`src/rtl/seg_word_scanner_pkg.sv`:
```
// Shared types and constants for the scanning 7-segment word display.
// The hex table matches the existing display decoder's encoding.
package seg_word_scanner_pkg;

    typedef enum logic [1:0] {
        StIdle,
        StShow,
        StGap
    } state_e;

    localparam logic [6:0] SEG_BLANK = 7'h00;

    // Index 15 is listed first: F, E, D, ... 1, 0.
    localparam logic [15:0][6:0] HEX_SEG_TABLE = {
        7'h71, 7'h79, 7'h5E, 7'h39, 7'h7C, 7'h77, 7'h6F, 7'h7F,
        7'h07, 7'h7D, 7'h6D, 7'h66, 7'h4F, 7'h5B, 7'h06, 7'h3F
    };

    function automatic logic [6:0] hex_to_seg(input logic [3:0] nibble);
        return HEX_SEG_TABLE[nibble];
    endfunction

endpackage

```
`src/rtl/seg_word_scanner_decoder.sv`:
```
// Nibble to 7-segment decoder (seg[0]=a .. seg[6]=g, active-high) with a blanking gate.
module seg_word_scanner_decoder
    import seg_word_scanner_pkg::*;
(
    input  logic [3:0] nibble_i,
    input  logic       blank_i,
    output logic [6:0] seg_o
);

    always_comb begin
        seg_o = SEG_BLANK;
        if (!blank_i) begin
            seg_o = hex_to_seg(nibble_i);
        end
    end

endmodule

```
`src/rtl/seg_word_scanner.sv`:
```
// Scans the nibbles of a snapshotted 32-bit word, MSB first, onto one 7-segment digit,
// with a dwell per digit, an optional blank gap, and a frame-done strobe.
module seg_word_scanner
    import seg_word_scanner_pkg::*;
#(
    parameter int unsigned DWELL_CYCLES = 4,
    parameter int unsigned BLANK_CYCLES = 2,
    parameter int unsigned DIGITS       = 8
) (
    input  logic        clk_i,
    input  logic        reset_i,
    input  logic        enable_i,
    input  logic [31:0] value_i,
    output logic [6:0]  seg_o,
    output logic        dp_o,
    output logic [2:0]  digit_idx_o,
    output logic        frame_done_o
);

    localparam int unsigned MaxCycles = (DWELL_CYCLES > BLANK_CYCLES) ? DWELL_CYCLES
                                                                      : BLANK_CYCLES;
    localparam int unsigned CntW = $clog2(MaxCycles + 1);
    localparam logic [CntW-1:0] DwellLast = CntW'(DWELL_CYCLES - 1);
    localparam logic [CntW-1:0] BlankLast = CntW'((BLANK_CYCLES > 0) ? BLANK_CYCLES - 1 : 0);
    localparam logic [2:0] DigitMsb = 3'(DIGITS - 1);

    if (DWELL_CYCLES < 1 || DIGITS < 1 || DIGITS > 8) begin : gen_param_check
        $error("seg_word_scanner: DWELL_CYCLES must be >= 1 and DIGITS in 1..8");
    end

    state_e          state_q, state_d;
    logic [2:0]      digit_q, digit_d;
    logic [CntW-1:0] cnt_q, cnt_d;
    logic [31:0]     shadow_q, shadow_d;

    logic show_last, gap_last, advance;

    always_ff @(posedge clk_i) begin
        if (reset_i) begin
            state_q  <= StIdle;
            digit_q  <= DigitMsb;
            cnt_q    <= '0;
            shadow_q <= '0;
        end else begin
            state_q  <= state_d;
            digit_q  <= digit_d;
            cnt_q    <= cnt_d;
            shadow_q <= shadow_d;
        end
    end

    assign show_last = (state_q == StShow) && (cnt_q == DwellLast);
    assign gap_last  = (state_q == StGap) && (cnt_q == BlankLast);
    // With no gap the digit advances straight out of its last dwell cycle.
    assign advance   = (BLANK_CYCLES == 0) ? show_last : gap_last;

    always_comb begin
        state_d  = state_q;
        digit_d  = digit_q;
        cnt_d    = cnt_q;
        shadow_d = shadow_q;

        if (!enable_i) begin
            state_d = StIdle;
            digit_d = DigitMsb;
            cnt_d   = '0;
        end else begin
            unique case (state_q)
                StIdle: begin
                    state_d  = StShow;
                    digit_d  = DigitMsb;
                    shadow_d = value_i;
                    cnt_d    = '0;
                end
                StShow: begin
                    if (show_last) begin
                        cnt_d = '0;
                        if (BLANK_CYCLES != 0) begin
                            state_d = StGap;
                        end
                    end else begin
                        cnt_d = cnt_q + 1'b1;
                    end
                end
                StGap: begin
                    cnt_d = gap_last ? '0 : cnt_q + 1'b1;
                end
                default: begin
                    state_d = StIdle;
                end
            endcase

            if (advance) begin
                state_d = StShow;
                cnt_d   = '0;
                if (digit_q == 3'd0) begin
                    digit_d  = DigitMsb;
                    shadow_d = value_i;
                end else begin
                    digit_d = digit_q - 3'd1;
                end
            end
        end
    end

    seg_word_scanner_decoder u_decoder (
        .nibble_i (shadow_q[{digit_q, 2'b00} +: 4]),
        .blank_i  (state_q != StShow),
        .seg_o    (seg_o)
    );

    assign dp_o         = (state_q == StShow) && (digit_q == DigitMsb);
    assign digit_idx_o  = digit_q;
    assign frame_done_o = advance && (digit_q == 3'd0);

endmodule

```
`config.mk`:
```
export PLATFORM = ihp-sg13g2
export DESIGN_NAME = seg_word_scanner
export DESIGN_NICKNAME = d
export VERILOG_FILES = /design/src/rtl/seg_word_scanner_pkg.sv /design/src/rtl/seg_word_scanner_decoder.sv /design/src/rtl/seg_word_scanner.sv
export SDC_FILE = /design/constraint.sdc
export NUM_CORES = 1
export LEC_CHECK = 0
export BUFFER_PORTS_ARGS = -buffer_cell sg13g2_buf_2
export CORE_MARGIN = 30
export CORE_UTILIZATION = 40
export CTS_CLUSTER_SIZE = 8
export DETAILED_ROUTE_END_ITERATION = 10
export GPL_ROUTABILITY_DRIVEN = 1
export SYNTH_ARGS = -nofsm -noshare
export SYNTH_HDL_FRONTEND = slang
export SYNTH_SLANG_ARGS = --single-unit
```
`constraint.sdc`:
```
create_clock -name clk_i -period 2.2 [get_ports clk_i]
set_input_delay 0.11 -clock clk_i [delete_from_list [all_inputs] [get_ports clk_i]]
set_output_delay 0.11 -clock clk_i [all_outputs]
set_load 0.02 [all_outputs]
```
; ---- Word-level counts from Yosys, hierarchy flattened
; Memory sizes are Yosys's and may differ from the RTL's.
; Index checks and enable logic that the tools add are counted.
[totals]
reg_bits = 40
romBits = 112
inputBits = 35
output_inout_bits = 12
wordCells = 46
memories = 1
[mem_list]
columns = name, depth, word_bits, read_ports, rd_ports_with_merged_regs, write_ports, line_no
row1 = (name not given), 16, 7, 1, 0, 0, seg_word_scanner_pkg.sv:20  ; return HEX_SEG_TABLE[nibble];
[classes]
add_sub_neg = 2
n_lt_le_gt_ge = 1
n_eq_ne = 9
n_shift = 1
n_mux = 13
n_bitwise = 2
n_reduce_logical = 12
[ops]
columns = op, count
row1 = two-way mux 32 bit, 3
row2 = variable part select 32 x 6 -> 4 bit, 1
row3 = two-way mux 7 bit, 2
row4 = two-way mux 3 bit, 4
row5 = one-hot mux 3 bit (3 select lines), 1
row6 = one-hot mux 2 bit (3 select lines), 1
row7 = "less-than comparator 4 x 5 -> 1 bit, second input constant", 1
row8 = logical AND 1 bit, 4
row9 = "!= test 2 bit, second input constant", 2
row10 = AND reduction 2 bit, 2
row11 = "adder 3 x 1 -> 3 bit, second input constant", 1
row12 = "== test 3 x 1 -> 1 bit, second input constant", 1
row13 = "== test 3 x 2 -> 1 bit, second input constant", 1
row14 = "== test 3 bit, second input constant", 1
row15 = logical NOT 3 bit, 1
row16 = "!= test 3 bit, second input constant", 1
row17 = nonzero test 3 bit, 1
row18 = OR reduction 3 bit, 1
row19 = "subtractor 3 x 1 -> 3 bit, second input constant", 1
row20 = "== test 2 x 1 -> 1 bit, second input constant", 1
row21 = "== test 2 bit, second input constant", 1
row22 = logical NOT 2 bit, 1
row23 = two-way mux 2 bit, 1
row24 = "!= test 2 x 1 -> 1 bit, second input constant", 1
row25 = 4 further kinds, 5

; ---- Depth between registers and ports, before layout
; Gate-level depths: netlist of the first run.
[logic_depth]
word_depth = 5
ltp_mapped = 8
ltp_nobuf = 5

; ---- Modules after synthesis
; Synthesis of the first run repeated with hierarchy kept, for this count alone.
[unflattened]
hier_cells = 255
hier_area_um2 = 4735.5
[by_module_without_submodules]
columns = module, n_inst, cells_per_inst, area_per_inst_um2, seq_area_each_um2
row1 = seg_word_scanner, 1, 215, 4252.8, 1959.6
row2 = seg_word_scanner_decoder, 1, 40, 482.6, 0.0

; ---- Least setup slack after synthesis of the first run
; OpenSTA, ideal clock, no wires.
[synth_timing]
path_type = register to output
from = reg digit_q[0] (netlist: digit_idx_o[0])
to = out seg_o[0]
t_arrival_ns = 1.345
required_ns = 2.090
slack_ns = 0.745
path_stages_with_launch = 7
n_path_buf = 1
path_cell_list = dfrbpq_1 -> buf_16 -> mux4_1 -> mux2_2 -> xor2_1 -> mux2_1 -> a221oi_1
[synth_via]
elab_chain_cells = 4
[synth_rtl]
columns = element, line_no
row1 = "start, declared", seg_word_scanner.sv:32  ; logic [2:0] digit_q, digit_d;
row2 = "start signal, assigned", seg_word_scanner.sv:41  ; digit_q <= DigitMsb;
row3 = "start signal, assigned", seg_word_scanner.sv:46  ; digit_q <= digit_d;
row4 = variable part select 32 x 6 -> 4 bit, seg_word_scanner.sv:107  ; .nibble_i (shadow_q[{digit_q, 2'b00} +: 4]),
row5 = memory read (16 x 7 bit), n/a
row6 = two-way mux 7 bit (not written as such), seg_word_scanner_pkg.sv:20
row7 = two-way mux 7 bit, seg_word_scanner_decoder.sv:12  ; if (!blank_i) begin
row8 = "end, declared", seg_word_scanner.sv:14  ; output logic [6:0] seg_o,
; No other way between the ends. The select of a mux whose other input is x is not followed.

; ---- Worst setup path after layout of the first run
[layout_timing]
from = reg digit_q[0] (netlist: digit_idx_o[0])
to = out seg_o[5]
; The elaborated chain is that of the path after synthesis.

==> run metrics, run 1 <==
CTS buffer count=9; CTS Sinks=40; share of cells above drive strength 1=19.60%; WL final=8251 µm; dominant synthesized flop cell=dfrbpq_1; status=completed; # hold bufs at CTS=0; DRC Markers=0; commonest non-fill, non-tap cell in the layout=nand2_1; GRT Max-Usage Layer=Metal2; Tapcells=0; Max-Cap Viols=0; Max Slew Vio Count=0; power per cell area=300.4 nW/µm²; row count=27; Area Growth Syn to Fin=16.62%; Initial Utilization=40.27%; Mapped Avg Cell Area=16.61 µm²; most frequent cells in the layout=nand2_1 (66), buf_2 (48), dfrbpq_1 (40), tiehi (40), a21oi_1 (38); wire per inst=23.78 µm; post-DP HPWL=6734 µm; Post-DP Area=4770 µm²; Slowest cell on crit path=dfrbpq_1; Worst Path Buf+Inv=3; fin area=4901 µm²; Rel. slew slack=89.00%; htree depth=3; post-route ant nets=0; postcts setup bufs=0; pin count of the biggest net entering global routing=9; global-route usage over all layers=4.385%; cell count after synthesis=253; Worst-Skew Late Latency=0.23 ns; flop and latch count out of synthesis=40; fin crit period=1.918 ns; CP cell instances=buf_2 -> mux4_1 -> mux2_1 -> buf_1 -> nor2_1 -> o21ai_1 -> a221oi_1 -> buf_2; Yosys cell types=31; Worst-Margin Slew=0.2758 ns; Resized Gates After CTS=0; Nets=384; Worst EP required=2.09 ns; final worst-path cycle share=87.19%; WS Path Type=register to output pin; DR pass1 iterations=4; YS warnings=1; CTS Buffer Depth=2; unrepaired setup endpoints after global routing=false; Cell Area, Synth=4202 µm²; ANT cells=0; vias in the first global route=2111; Final Hold Fails=0; die area=26400 µm²; crit-path max cell delay=0.32 ns; Port Buffers=46; final std cells w/o fill=347; clock-pin slew on the worst setup and hold paths=0.04 ns; placed cells=338; Vias=1920; die width=162.5 µm; Finish-stage setup viols=0; CP dominant cell by count=buf_2; delay-heaviest family, CP=buffers and inverters; Initial DRC Count=74; kind of end point of the critical path=output pin; Fmax achieved=521.3 MHz; die height=162.5 µm; register area share after synthesis=46.63%; worst hold path type=primary input to register; Metal4 usage=0%; Worst Skew=0.003510 ns; CP startpoint kind=register; vias per cell=5.533; CTS tree=built; Metal3 GRT Util=7.468%; Leakage=361.1 nW; first-pass GRT wire length=12830 µm; gpl congestion=0.5022; max-fanout violation count=0; initial antenna violation count=0; CP max FO=8; Metal2 Use GR=10.37%; remaining global-route overflow=0; setup TNS=0 ns; CP Data Arrival Time=1.81 ns; maximum vdd ir drop=5.927 mV; Core ar.=10430 µm²; root buf cell=buf_4; Ports=47
-- area by class of cell --
cell class	instances	area [µm²]
fillers	654	5534
flip-flops and latches	40	1960
multi-input cells	187	1929
repair buffers	65	558.8
tie cells	40	290.3
clock buffers	9	130.6
inverters	6	32.66
-- metrics by stage --
step | power, W | utilization (%) | worst slack [ns] | hold slack [ns]
finish | 0.001472 | 46.97 | 0.2817 | 0.04314
global placement | 0.001172 | 45.71 | 0.6153 | 0.2768
CTS | 0.001484 | 46.97 | 0.2893 | 0.03263
global route | 0.001533 | 46.97 | 0.1848 | 0.02165
detailed placement | 0.001174 | 45.71 | 0.5634 | 0.2787
floorplan | 0.001132 | - | 0.7449 | 0.2089
-- where the power goes --
part,internal (W),switching [W]
sequential,0.00101,0.0000143
combinational,0.0000589,0.0000752
clock,0.000150,0.000160
-- synth_stat cells (2+ instances only) --
library cell	number	area share, %
a21o_1	6	1.8
a21oi_1	38	8.2
a221oi_1	7	2.4
a22oi_1	2	0.52
and2_1	2	0.43
buf_1	6	1.0
buf_2	3	0.65
buf_4	6	2.1
buf_8	3	1.7
dfrbpq_1	40	47
inv_1	6	0.78
mux2_1	3	1.3
mux4_1	8	7.3
nand2_1	66	11
nand2_2	5	1.3
nand2b_1	5	1.1
nand3_1	4	0.86
nand4_1	3	0.78
nor2_1	12	2.1
nor2b_1	6	1.3
nor3_1	3	0.65
o21ai_1	10	2.2
-- worst reg2reg max path, delay by kind of cell, from the launching register on --
kind,cells,stage delay [ns]
DFF,1,0.25
buffers and inverters,2,0.37
AOI/OAI and AO/OA,2,0.30
and+or+nand+nor,3,0.54
-- logic make-up after synthesis --
family                 synth area share, %
AND/OR/NAND/NOR                      21.07
other                               0.1727
AO/OA/AOI/OAI                        15.46
flip-flops                           46.63
multiplexers                         9.024
XOR/XNOR                            0.3454
buffers and inverters                7.297
-- final timing paths --
path / start / to / slack, ns / depth (start not counted)
max: digit_idx_o[0]$_SDFFE_PP1P_ / seg_o[5] / 0.28 / 8
min: value_i[6] / shadow_q[6]$_SDFFE_PP0P_ / 0.04 / 3
max reg2reg: cnt_q[0]$_SDFFE_PP0P_ / shadow_q[24]$_SDFFE_PP0P_ / 0.62 / 7
min reg2reg: shadow_q[9]$_SDFFE_PP0P_ / shadow_q[9]$_SDFFE_PP0P_ / 0.30 / 2
-- per-layer routing --
metal	wire length, µm	share of wire [%]
Metal4	68	0.82
Metal2	4279	52
Metal3	3903	47
Metal5	0	0
-- sequential cells by signal (all words and copies together), names as in the netlist --
name and flops:
cnt_q 3, shadow_q 32, state_q 2, digit_idx_o 3
(Power assumes the default switching activity.)
==> run 2: changes to the inputs <==
--- a/config.mk
+++ b/config.mk
@@ -13,4 +13,5 @@
 export GPL_ROUTABILITY_DRIVEN = 1
 export SYNTH_ARGS = -nofsm -noshare
 export SYNTH_HDL_FRONTEND = slang
+export SYNTH_HIERARCHICAL = 1
 export SYNTH_SLANG_ARGS = --single-unit
==> run metrics, run 2 <==
Resized Gates After CTS=0; WL final=8583 µm; Cell Area, Synth=4736 µm²; YS warnings=4; number of flip-flops in the largest register=32; Core ar.=11480 µm²; Max Slew Vio Count=0; reg2reg path depth=7; die height=168.8 µm; Port Buffers=46; Leakage=401.6 nW; Metal3 routed WL=4142 µm; Slowest cell on crit path=dfrbpq_1; HP Start=value_i[5]; max-fanout violation count=0; sw power=0.0002514 W; Worst-Skew Late Latency=0.23 ns; delay-heaviest family, CP=buffers and inverters; synth top area cells=dfrbpq_1 (41%), mux2_1 (13%), nor2b_1 (13%); power per cell area=283.9 nW/µm²; worst hold path type=primary input to register; Min-Delay Endpoint=shadow_q[5]$_SDFFE_PP0P_; Yosys cell types=34; Final Hold Fails=0; Ports=47; reg2reg start=digit_idx_o[0]$_SDFFE_PP1P_; first-pass GRT wire length=13040 µm; clock-pin slew on the worst setup and hold paths=0.04 ns; Finish-stage setup viols=0; Max-Cap Viols=0; postcts setup bufs=0; WS Path Type=register to output pin; Metal2 wire length=4339 µm; crit-path max cell delay=0.34 ns; Initial Utilization=41.25%; root buf cell=buf_4; maximum vdd ir drop=1.704 mV; share of the synthesized area in the top cell type=41.38%; Switching Share=16.52%; Post-Route Utilization=46.70%; commonest non-fill, non-tap cell in the layout=nor2b_1; # hold bufs at CTS=0; final worst-path cycle share=88.69%; initial antenna violation count=0; pin count of the biggest net entering global routing=9; CTS Buffer Depth=2; Tapcells=0; Nets=391; Initial DRC Count=97; CTS tree=built; unrepaired setup endpoints after global routing=false; Internal=0.001270 W; die width=168.8 µm; fin crit period=1.951 ns; Metal4 WL=102 µm; share of cells above drive strength 1=17.80%; post-route ant nets=0; vias per cell=5.373; Worst Skew=0.003136 ns; Rel. slew slack=89.74%; Flop pwr share=67.8%; CTS Sinks=40; Fmax achieved=512.5 MHz; setup TNS=0 ns; die area=28500 µm²; count leader, synth=nor2b_1; row count=28; Worst EP required=2.09 ns; Power, Total=0.001522 W; status=completed; Area Growth Syn to Fin=13.22%; ANT cells=0; Final Hold Slack=0.1366 ns; CP startpoint kind=register; DRC Markers=0; Worst Path Buf+Inv=3; hold depth=3; dominant synthesized flop cell=dfrbpq_1; post-DP HPWL=6995 µm; global-route usage over all layers=4.209%; Worst-Margin Slew=0.2573 ns; flop and latch count out of synthesis=40; remaining global-route overflow=0; Most flops, register=shadow_q; reg-to-reg endpoint=shadow_q[10]$_SDFFE_PP0P_; Vias=1902; wire per inst=24.25 µm; register area share after synthesis=41.38%; Gate power share=11.9%; vias in the first global route=2060; Mapped Avg Cell Area=18.57 µm²; gpl congestion=0.5128; DR pass1 iterations=4; CTS buffer count=9; reg2reg setup slack=0.62 ns; power share of the clock group=20.4%; most frequent cells in the layout=nor2b_1 (70), buf_2 (47), dfrbpq_1 (40), tiehi (40), mux2_1 (35); top cells by count, synth=nor2b_1 (70), dfrbpq_1 (40), mux2_1 (35); Synth area leader=dfrbpq_1; cell count after synthesis=255; htree depth=3; kind of end point of the critical path=output pin; CP max FO=8; CP cell instances=buf_2 -> mux4_1 -> mux2_1 -> buf_1 -> nand2_1 -> nand2_1 -> a221oi_1 -> buf_2; CP Data Arrival Time=1.84 ns
## run 2: changes by cell type after synthesis, sizes merged, moves of 5 or more
cell and delta:
nor2b +64, nand2 -63, a21oi -34, mux2 +33, nand2b +6, a21o -5
## run 2: cells by family (layout without fill, tap and decap cells)
group	Yosys count	count (layout)	synth area share, %
xor+xnor	1	1	0.3065
buf+inv	23	83	8.812
other cells	1	40	0.1533
mux	45	45	20.69
simple gates	123	123	23.79
flops	40	40	41.38
compound gates	22	22	4.864
## run 2: cell type report
class / instances / area [µm²]
multi-input cells: 191 / 2351
fillers: 711 / 6120
clock buffers: 9 / 130.6
inverters: 3 / 29.03
repair buffers: 71 / 600.6
tie cells: 40 / 290.3
flip-flops and latches: 40 / 1960
## run 2: layer usage
metal   vias up  share of wire [%]  track usage [%]
Metal3       26                 48            7.336
Metal2      803                 51            9.741
Metal5        -                  0                0
Metal1     1073                  -                -
Metal4        0                1.2                0
## run 2: worst max path at each step
| stage | from | endpoint | cells past startpoint |
|---|---|---|---|
| 3_3_place_gp | digit_idx_o[0]$_SDFFE_PP1P_ | seg_o[1] | 8 |
| 5_1_grt | digit_idx_o[0]$_SDFFE_PP1P_ | seg_o[1] | 8 |
| 6_report | digit_idx_o[0]$_SDFFE_PP1P_ | seg_o[1] | 8 |
| 2_1_floorplan | digit_idx_o[0]$_SDFFE_PP1P_ | seg_o[6] | 8 |
| 4_1_cts | digit_idx_o[0]$_SDFFE_PP1P_ | seg_o[1] | 8 |
| 3_5_place_dp | digit_idx_o[0]$_SDFFE_PP1P_ | seg_o[1] | 8 |
## run 2: per-stage QoR
stage | setup WS, ns | cell area [µm²] | cells
global placement | 0.6000 | 5231 | 345
floorplan | 0.6071 | 5019 | 294
CTS | 0.2316 | 5362 | 354
global route | 0.1303 | 5362 | 354
finish | 0.2488 | 5362 | 354
detailed placement | 0.5050 | 5231 | 345
## run 2: power by group through the flow
stage	combinational [W]	clock [W]	sequential (W)
final	0.000181	0.000310	0.00103
after global routing	0.000198	0.000351	0.00103
after CTS	0.000181	0.000323	0.00103
after detailed placement	0.000181	0	0.00104
after global placement	0.000177	0	0.00104
after floorplan	0.000159	0	0.00104
## run 2: worst reg2reg max path, stage by stage (launching register included)
cell	delay, ns
dfrbpq_1	0.34
buf_2	0.23
nor3_2	0.07
nand4_1	0.06
and2_1	0.15
buf_1	0.22
buf_1	0.20
mux2_1	0.19
==> run 3: changes to the inputs <==
--- a/config.mk
+++ b/config.mk
@@ -7,10 +7,11 @@
 export LEC_CHECK = 0
 export BUFFER_PORTS_ARGS = -buffer_cell sg13g2_buf_2
 export CORE_MARGIN = 30
-export CORE_UTILIZATION = 40
+export CORE_UTILIZATION = 60
 export CTS_CLUSTER_SIZE = 8
 export DETAILED_ROUTE_END_ITERATION = 10
 export GPL_ROUTABILITY_DRIVEN = 1
+export PLACE_DENSITY = 0.85
 export SYNTH_ARGS = -nofsm -noshare
 export SYNTH_HDL_FRONTEND = slang
 export SYNTH_HIERARCHICAL = 1
==> run metrics, run 3 (same netlist as run 2, synthesis figures left out) <==
pre-CTS setup slack=0.4893 ns; worst hold path type=primary input to register; Tapcells=0; row count=23; placed cells=345; WL final=8332 µm; CTS buffer count=9; Worst EP required=2.09 ns; root buf cell=buf_4; Critical Path Source=digit_idx_o[0]$_SDFFE_PP1P_; die width=148.8 µm; global-route usage over all layers=5.254%; end of the critical path=seg_o[5]; Area Growth Syn to Fin=13.26%; kind of end point of the critical path=output pin; Core ar.=7679 µm²; reg-to-reg endpoint=shadow_q[1]$_SDFFE_PP0P_; wire per inst=23.54 µm; Worst Skew=0.003675 ns; final std cells w/o fill=354; Ports=47; Slowest cell on crit path=dfrbpq_1; CP cell instances=buf_2 -> mux4_1 -> mux2_1 -> buf_1 -> nor2_1 -> o21ai_1 -> a221oi_1 -> buf_2; # hold bufs at CTS=0; first-pass GRT wire length=12870 µm; CP dominant cell by count=buf_2; Resized Gates After CTS=0; reg2reg start=digit_idx_o[0]$_SDFFE_PP1P_; DR pass1 iterations=4; final worst-path cycle share=88.69%; unrepaired setup endpoints after global routing=false; remaining global-route overflow=0; Most flops, register=shadow_q; fin crit period=1.951 ns; Leakage=172.2 nW; Worst-Skew Late Latency=0.23 ns; Max-Cap Viols=0; Post-Route Utilization=69.85%; Port Buffers=46; clock-pin slew on the worst setup and hold paths=0.04 ns; number of flip-flops in the largest register=32; post-route ant nets=0; pin count of the biggest net entering global routing=9; vias per cell=5.540; Finish-stage setup viols=0; CTS Buffer Depth=2; max-fanout violation count=0; Filler cells=379; Max Slew Vio Count=0; Fmax achieved=512.5 MHz; share of cells above drive strength 1=18.08%; vias in the first global route=2060; setup TNS=0 ns; htree depth=3; Final Hold Fails=0; maximum vdd ir drop=1.767 mV; power per cell area=284.0 nW/µm²; postcts setup bufs=0; setup slack after layout=0.2488 ns; Initial Utilization=61.67%; Initial DRC Count=139; Worst-Margin Slew=0.2174 ns; CTS tree=built; die height=148.8 µm; initial antenna violation count=0; reg2reg path depth=7; most frequent cells in the layout=nor2b_1 (70), buf_2 (48), dfrbpq_1 (40), tiehi (40), mux2_1 (35); Rel. slew slack=91.33%; ANT cells=0; die area=22150 µm²; post-DP HPWL=6794 µm; crit-path max cell delay=0.30 ns; WS Path Type=register to output pin; commonest non-fill, non-tap cell in the layout=nor2b_1; CP Data Arrival Time=1.84 ns; Vias=1961; CP startpoint kind=register; Nets=391; CP max FO=8; gpl congestion=0.5081; status=completed; CTS Sinks=40; reg2reg setup slack=0.58 ns; DRC Markers=0
run 3: worst max-delay path, delay by kind of cell, from the launching register on:
family	cells	cell delay, ns
buf+inv	3	0.54
mux	2	0.45
flops	1	0.30
compound gates	2	0.24
simple gates	1	0.09
run 3: how the worst min path moves through the flow:
stage	from	endpoint	slack, ns	cells past startpoint
floorplan	enable_i	cnt_q[2]$_SDFFE_PP0P_	0.28	2
global placement	cnt_q[2]$_SDFFE_PP0P_	cnt_q[2]$_SDFFE_PP0P_	0.33	2
detailed placement	cnt_q[2]$_SDFFE_PP0P_	cnt_q[2]$_SDFFE_PP0P_	0.34	2
CTS	value_i[5]	shadow_q[5]$_SDFFE_PP0P_	0.13	3
global route	value_i[2]	shadow_q[2]$_SDFFE_PP0P_	0.12	3
finish	value_i[5]	shadow_q[5]$_SDFFE_PP0P_	0.14	3
run 3: layout make-up:
class	count	area (µm²)	share of cell area [%]
multi-input cells	191	2351	43.84
flip-flops and latches	40	1960	36.54
repair buffers	71	602.4	11.23
tie cells	40	290.3	5.413
clock buffers	9	130.6	2.436
inverters	3	29.03	0.5413
run 3: layer usage:
metal | global-route usage, % | routed length (µm)
Metal2 | 12.80 | 4466
Metal3 | 8.665 | 3704
Metal4 | 0 | 161
Metal5 | 0 | 0
run 3: per-stage QoR:
stage                     instance area [µm²]  hold WS (ns)  total power, W
after global placement                   5233        0.3345        0.001219
after floorplan                          5019        0.2792        0.001196
final                                    5363        0.1399        0.001523
after global routing                     5363        0.1181        0.001573
after CTS                                5363        0.1288        0.001532
after detailed placement                 5233        0.3385        0.001224
run 3: power breakdown:
part / total, W / switching, W / internal (W)
clock network: 0.000309 / 0.000159 / 0.000150
logic: 0.000181 / 0.0000789 / 0.000103
registers: 0.00103 / 0.0000143 / 0.00102
total: 0.00152 / 0.000252 / 0.00127
